===== config.mk =====
export PLATFORM = ihp-sg13g2
export DESIGN_NAME = mux_bus_arbiter
export DESIGN_NICKNAME = d
export VERILOG_FILES = /design/src/rtl/mux_arb_pkg.sv /design/src/rtl/mux2_bus.sv /design/src/rtl/mux_bus_arbiter.sv
export SDC_FILE = /design/constraint.sdc
export NUM_CORES = 1
export LEC_CHECK = 0
export ABC_AREA = 1
export BUFFER_PORTS_ARGS = -buffer_cell sg13g2_buf_2
export CORE_AREA = 20 20 83 86
export CTS_BUF_LIST = sg13g2_buf_2
export DETAILED_ROUTE_END_ITERATION = 7
export DIE_AREA = 0 0 103 106
export PLACE_DENSITY = 0.58
export SLEW_MARGIN = 20
export SYNTH_ARGS = -nofsm -noshare
export SYNTH_HDL_FRONTEND = slang
export SYNTH_SLANG_ARGS = --single-unit

===== constraint.sdc =====
create_clock -name clk -period 1.63 [get_ports clk]
set_input_delay 0.163 -clock clk [delete_from_list [all_inputs] [get_ports clk]]
set_output_delay 0.163 -clock clk [all_outputs]
set_load 0.005 [all_outputs]

===== src/rtl/mux_arb_pkg.sv =====
// mux_arb_pkg -- shared types and default sizing for the two-requester bus arbiter.
// Holds the arbiter state encoding and the default data width / burst limit.
package mux_arb_pkg;

    localparam int DEF_WIDTH     = 8;
    localparam int DEF_MAX_BURST = 4;

    typedef enum logic [1:0] {
        IDLE = 2'd0,
        OWN0 = 2'd1,
        OWN1 = 2'd2
    } arb_state_t;

endpackage : mux_arb_pkg


===== src/rtl/mux2_bus.sv =====
// mux2_bus -- WIDTH-wide 2:1 data selector built from one mux cell per bit.
// i_sel = 0 passes i_a (requester 0), i_sel = 1 passes i_b (requester 1).
module mux2_bus
    import mux_arb_pkg::*;
#(
    parameter int WIDTH = DEF_WIDTH
) (
    input  logic             i_sel,
    input  logic [WIDTH-1:0] i_a,
    input  logic [WIDTH-1:0] i_b,
    output logic [WIDTH-1:0] o_y
);

    // One independent 2:1 cell per data bit, all sharing the owner select.
    for (genvar g_bit = 0; g_bit < WIDTH; g_bit++) begin : g_cell
        assign o_y[g_bit] = i_sel ? i_b[g_bit] : i_a[g_bit];
    end

endmodule : mux2_bus


===== src/rtl/mux_bus_arbiter.sv =====
// mux_bus_arbiter -- round-robin arbiter for two burst requesters feeding one
// registered output beat stage through a 2:1 data selector.
// Optional feature: define MUX_ARB_TIMEOUT_EN to force release of the bus after
// MAX_BURST accepted beats without a last beat (pulses timeout for one cycle).
module mux_bus_arbiter
    import mux_arb_pkg::*;
#(
    parameter int WIDTH     = DEF_WIDTH,
    parameter int MAX_BURST = DEF_MAX_BURST
) (
    input  logic             clk,
    input  logic             rst,
    input  logic             req0,
    input  logic             req1,
    input  logic             last0,
    input  logic             last1,
    input  logic [WIDTH-1:0] data0,
    input  logic [WIDTH-1:0] data1,
    output logic             gnt0,
    output logic             gnt1,
    output logic             sel,
    output logic             out_valid,
    output logic [WIDTH-1:0] out_data,
    input  logic             out_ready,
    output logic             timeout
);

    arb_state_t       r_state;
    arb_state_t       w_next_state;
    logic             r_rr;          // last served requester
    logic             r_sel;         // current / last owner
    logic             r_out_valid;
    logic [WIDTH-1:0] r_out_data;
    logic [WIDTH-1:0] w_mux_data;

    logic             w_slot_free;
    logic             w_gnt0;
    logic             w_gnt1;
    logic             w_beat;
    logic             w_own_req;
    logic             w_own_last;
    logic             w_release;
    logic             w_limit_hit;

    // Owner-side request/last, valid only while in an OWN state (r_sel tracks the owner there).
    assign w_own_req  = r_sel ? req1  : req0;
    assign w_own_last = r_sel ? last1 : last0;

    // State register.
    always_ff @(posedge clk) begin
        // NOTE: clocked state uses non-blocking assignments so every register samples pre-edge values.
        if (rst) begin
            r_state <= IDLE;
        end else begin
            r_state <= w_next_state;
        end
    end

    // Next-state logic: tie-break away from the last served requester; release on last, abort or burst limit.
    always_comb begin
        // NOTE: every combinational output gets a default first, so no path can infer a latch.
        w_next_state = r_state;
        w_release    = 1'b0;
        unique case (r_state)
            IDLE: begin
                if (req0 && (!req1 || r_rr)) begin
                    w_next_state = OWN0;
                end else if (req1) begin
                    w_next_state = OWN1;
                end
            end
            OWN0, OWN1: begin
                if (!w_own_req || (w_beat && (w_own_last || w_limit_hit))) begin
                    w_next_state = IDLE;
                    w_release    = 1'b1;
                end
            end
            default: begin
                w_next_state = IDLE;
            end
        endcase
    end

    // Output logic: grant the owner whenever the output stage can take a beat.
    always_comb begin
        w_slot_free = !r_out_valid || out_ready;
        w_gnt0      = (r_state == OWN0) && w_slot_free;
        w_gnt1      = (r_state == OWN1) && w_slot_free;
        w_beat      = (w_gnt0 && req0) || (w_gnt1 && req1);
    end

    // Round-robin pointer and owner select; sel holds its value through IDLE.
    always_ff @(posedge clk) begin
        if (rst) begin
            r_rr  <= 1'b1;
            r_sel <= 1'b0;
        end else begin
            if (w_release) begin
                r_rr <= r_sel;
            end
            if (w_next_state == OWN0) begin
                r_sel <= 1'b0;
            end else if (w_next_state == OWN1) begin
                r_sel <= 1'b1;
            end
        end
    end

    mux2_bus #(
        .WIDTH (WIDTH)
    ) u_mux2_bus (
        .i_sel (r_sel),
        .i_a   (data0),
        .i_b   (data1),
        .o_y   (w_mux_data)
    );

    // Output beat register: load on an accepted beat, drain when downstream takes it.
    always_ff @(posedge clk) begin
        // NOTE: out_data is a single register, not a memory, and is reset so no stale beat survives reset.
        if (rst) begin
            r_out_valid <= 1'b0;
            r_out_data  <= '0;
        end else if (w_beat) begin
            r_out_valid <= 1'b1;
            r_out_data  <= w_mux_data;
        end else if (out_ready) begin
            r_out_valid <= 1'b0;
        end
    end

`ifdef MUX_ARB_TIMEOUT_EN
    localparam int CNT_W = $clog2(MAX_BURST + 1);

    logic [CNT_W-1:0] r_beat_cnt;
    logic             r_timeout;
    logic             w_force;

    // Count accepted beats of the current grant; every new grant starts from zero.
    always_ff @(posedge clk) begin
        if (rst) begin
            r_beat_cnt <= '0;
        end else if (r_state == IDLE) begin
            r_beat_cnt <= '0;
        end else if (w_beat) begin
            r_beat_cnt <= r_beat_cnt + 1'b1;
        end
    end

    assign w_limit_hit = (r_beat_cnt == CNT_W'(MAX_BURST - 1));
    assign w_force     = w_beat && !w_own_last && w_limit_hit;

    // Timeout pulse lines up with the IDLE cycle that follows a forced release.
    always_ff @(posedge clk) begin
        if (rst) begin
            r_timeout <= 1'b0;
        end else begin
            r_timeout <= w_force;
        end
    end

    assign timeout = r_timeout;
`else
    // Bursts are unbounded in this build; an out-of-range limit still gets its own (empty) scope.
    if (MAX_BURST < 1) begin : g_max_burst_unused
    end

    assign w_limit_hit = 1'b0;
    assign timeout     = 1'b0;
`endif

    assign gnt0      = w_gnt0;
    assign gnt1      = w_gnt1;
    assign sel       = r_sel;
    assign out_valid = r_out_valid;
    assign out_data  = r_out_data;

endmodule : mux_bus_arbiter


==> results_dict.tcl <==
set metrics [dict create \
    syn-cell-area_um2 1340 \
    die_area_um2 10900 \
    drv_fanout 0 \
    fin_nets 172 \
    first_iter_violations 29 \
    max-vdd-ir-drop_uv 5050 \
    grt_pass1_wl_um 4690 \
    wire_per_inst_um 19.8 \
    power.leakage_uw 0.129 \
    dp_hpwl_um 2520 \
    wl_metal2_um 1450 \
    synth_area_per_cell_um2 13.9 \
    area_growth_pct 32.9 \
    worst_pin_slew_ns 0.179 \
    rsz0062_at_grt "false" \
    ys_warn_count 1 \
    cts_buffer_depth 2 \
    grt_pass1_vias 795 \
    die_y_um 106 \
    num-fill-cells 246 \
    reg2regPathDepth 12 \
    hp-start "rst" \
    worstSetupPathType "reg -> reg" \
    synth_cell_type_count 17 \
    viasPerCell 4.78 \
    critPathSlowestCell "dfrbpq_1" \
    outcome "finished clean" \
    r2r_slack_ns 0.44 \
    cts_made_buffers 3 \
    drc 0 \
    initial_core_util_pct 35.5 \
    synth-seq-area-share_pct 47.6 \
    maxCapViolations 0 \
    hold_path.class "in -> reg" \
    crit_top_cell "nand2_2" \
    slew_viol_final 0 \
    cts_tree "done" \
    ant_nets 0 \
    crit_family "simple AND/OR/NAND/NOR gates" \
    max_stage_delay_ns 0.24 \
    grt_use_total_pct 3.94 \
    seqCellArea_um2 637 \
    crit_arrival_ns 1.25 \
    htree_levels 1 \
    ctsHoldBuffers 0 \
    critPathRequiredTime_ns 1.69 \
    pwr_density_cell_nw_per_um2 389 \
    dr.pass1.iters 4 \
    period_share_pct 72.7 \
    r2r_start "r_state[0]$_SDFF_PP0_" \
    layout-drive-gt1-share_pct 32.4 \
    cts_setup_buffers 0 \
    ys_seq_elements 13 \
    die_w_um 103 \
    timing.hold.ws_ns 0.140 \
    fin_crit_ns 1.19 \
    cts-root-buf "buf_2" \
    layout_common_cells "37 x buf_2, 21 x a21oi_1, 13 x dfrbpq_1, 13 x tiehi, 11 x inv_1" \
    startpoint_type "flop" \
    dr_wl_metal3_um 1450 \
    antenna_found_initial 0 \
    multi_input_area_um2 588 \
    finalWeightedCongestion 0.571 \
    synthCells 96 \
    worstSkewPairLatency_ns 0.17 \
    cts_resized 0 \
    cp_max_fo 8 \
    numClockSinks 13 \
    io_buffer_count 34 \
    layout_commonest_cell "buf_2" \
    n_tap_cell 0 \
    antenna_cells 0 \
    fin_skew_ns 0.00656 \
    clk_pin_slew_ns 0.08 \
    wl_metal4_um 25 \
    finalWirelength_um 2930 \
    core_um2 3770 \
    rows 16 \
    relSlewSlack_pct 92.9 \
    hold_depth 2 \
    hold_violations 0 \
    io_pins 36 \
    tns_ns 0 \
    grt_max_degree 9 \
    setup_viol 0 \
    vias 708 \
    cp_cell_sequence "inv_2, nor2_2, nand3_1, nand2_2, buf_1, nand2_2, nand2_2, nand2_2, nand2_1, nand2_1, nor2b_1, nor2_1" \
    reg2reg_to "sel$_SDFFE_PP0P_" \
    utilization_pct 47.2 \
    gr-total-overflow 0 \
    fmax_ghz 0.843 \
    crit_buf_inv 2 \
    end_kind "flop" \
    min_to "r_state[1]$_SDFF_PP0_" \
]
-- sequential cells by signal, indices dropped and copies added (netlist names) --
register   count
out_data       8
r_state        2
out_valid      1
r_rr           1
sel            1
-- metrics by stage --
step	area (um2)	std cells	total power (uW)	setup slack, ns
2_1_floorplan	1430	108	545	0.724
5_1_grt	1780	148	729	0.280
3_3_place_gp	1750	144	599	0.491
3_5_place_dp	1750	144	600	0.466
6_report	1780	148	692	0.444
4_1_cts	1780	148	703	0.449
-- layer usage --
layer | vias to the layer above | global-route usage [%] | share of wire [%]
Metal1 | 407 | - | -
Metal2 | 293 | 9.47 | 50
Metal3 | 8 | 6.68 | 49
Metal4 | 0 | 0 | 0.85
Metal5 | - | 0 | 0
-- power by group --
group	switching [uW]	internal (uW)
clock network	63.7	38.9
registers	11.8	461
logic	61.2	55.3
-- worst max-delay path by stage --
stage | depth (start not counted) | slack (ns) | start | endpoint
after floorplan | 11 | 0.72 | r_state[1]$_SDFF_PP0_ | sel$_SDFFE_PP0P_
after global placement | 12 | 0.49 | r_state[0]$_SDFF_PP0_ | sel$_SDFFE_PP0P_
after detailed placement | 12 | 0.47 | r_state[0]$_SDFF_PP0_ | sel$_SDFFE_PP0P_
after CTS | 12 | 0.45 | r_state[0]$_SDFF_PP0_ | sel$_SDFFE_PP0P_
after global routing | 12 | 0.28 | r_state[0]$_SDFF_PP0_ | sel$_SDFFE_PP0P_
final | 12 | 0.44 | r_state[0]$_SDFF_PP0_ | sel$_SDFFE_PP0P_
-- Yosys cell counts (all sizes together) --
cell type	n	area share, %
a21oi	21	14
nand2	14	9.5
dfrbpq	13	48
inv	12	5.1
nor2b	9	6.1
o21ai	8	5.4
nor2	7	4.3
buf	4	2.3
nand3	4	2.7
nand2b	1	0.68
nand3b	1	0.95
tiehi	1	0.54
tielo	1	0.54
-- final cells by class --
type | instances | share of cell area, %
Clock buffer | 3 | 1.53
Timing Repair Buffer | 40 | 19.8
Tie cell | 14 | 5.71
Sequential cell | 13 | 35.8
Multi-Input combinational cell | 65 | 33.0
Clock inverter | 1 | 0.306
Inverter | 12 | 3.87
-- logic make-up after synthesis --
kind of cell / count (synthesis) / synth area share [%]
compound gates: 29 / 19.6
buf+inv: 16 / 7.45
flops: 13 / 47.6
other cells: 2 / 1.08
simple gates: 36 / 24.3
Power figures use the tool's default switching activity.
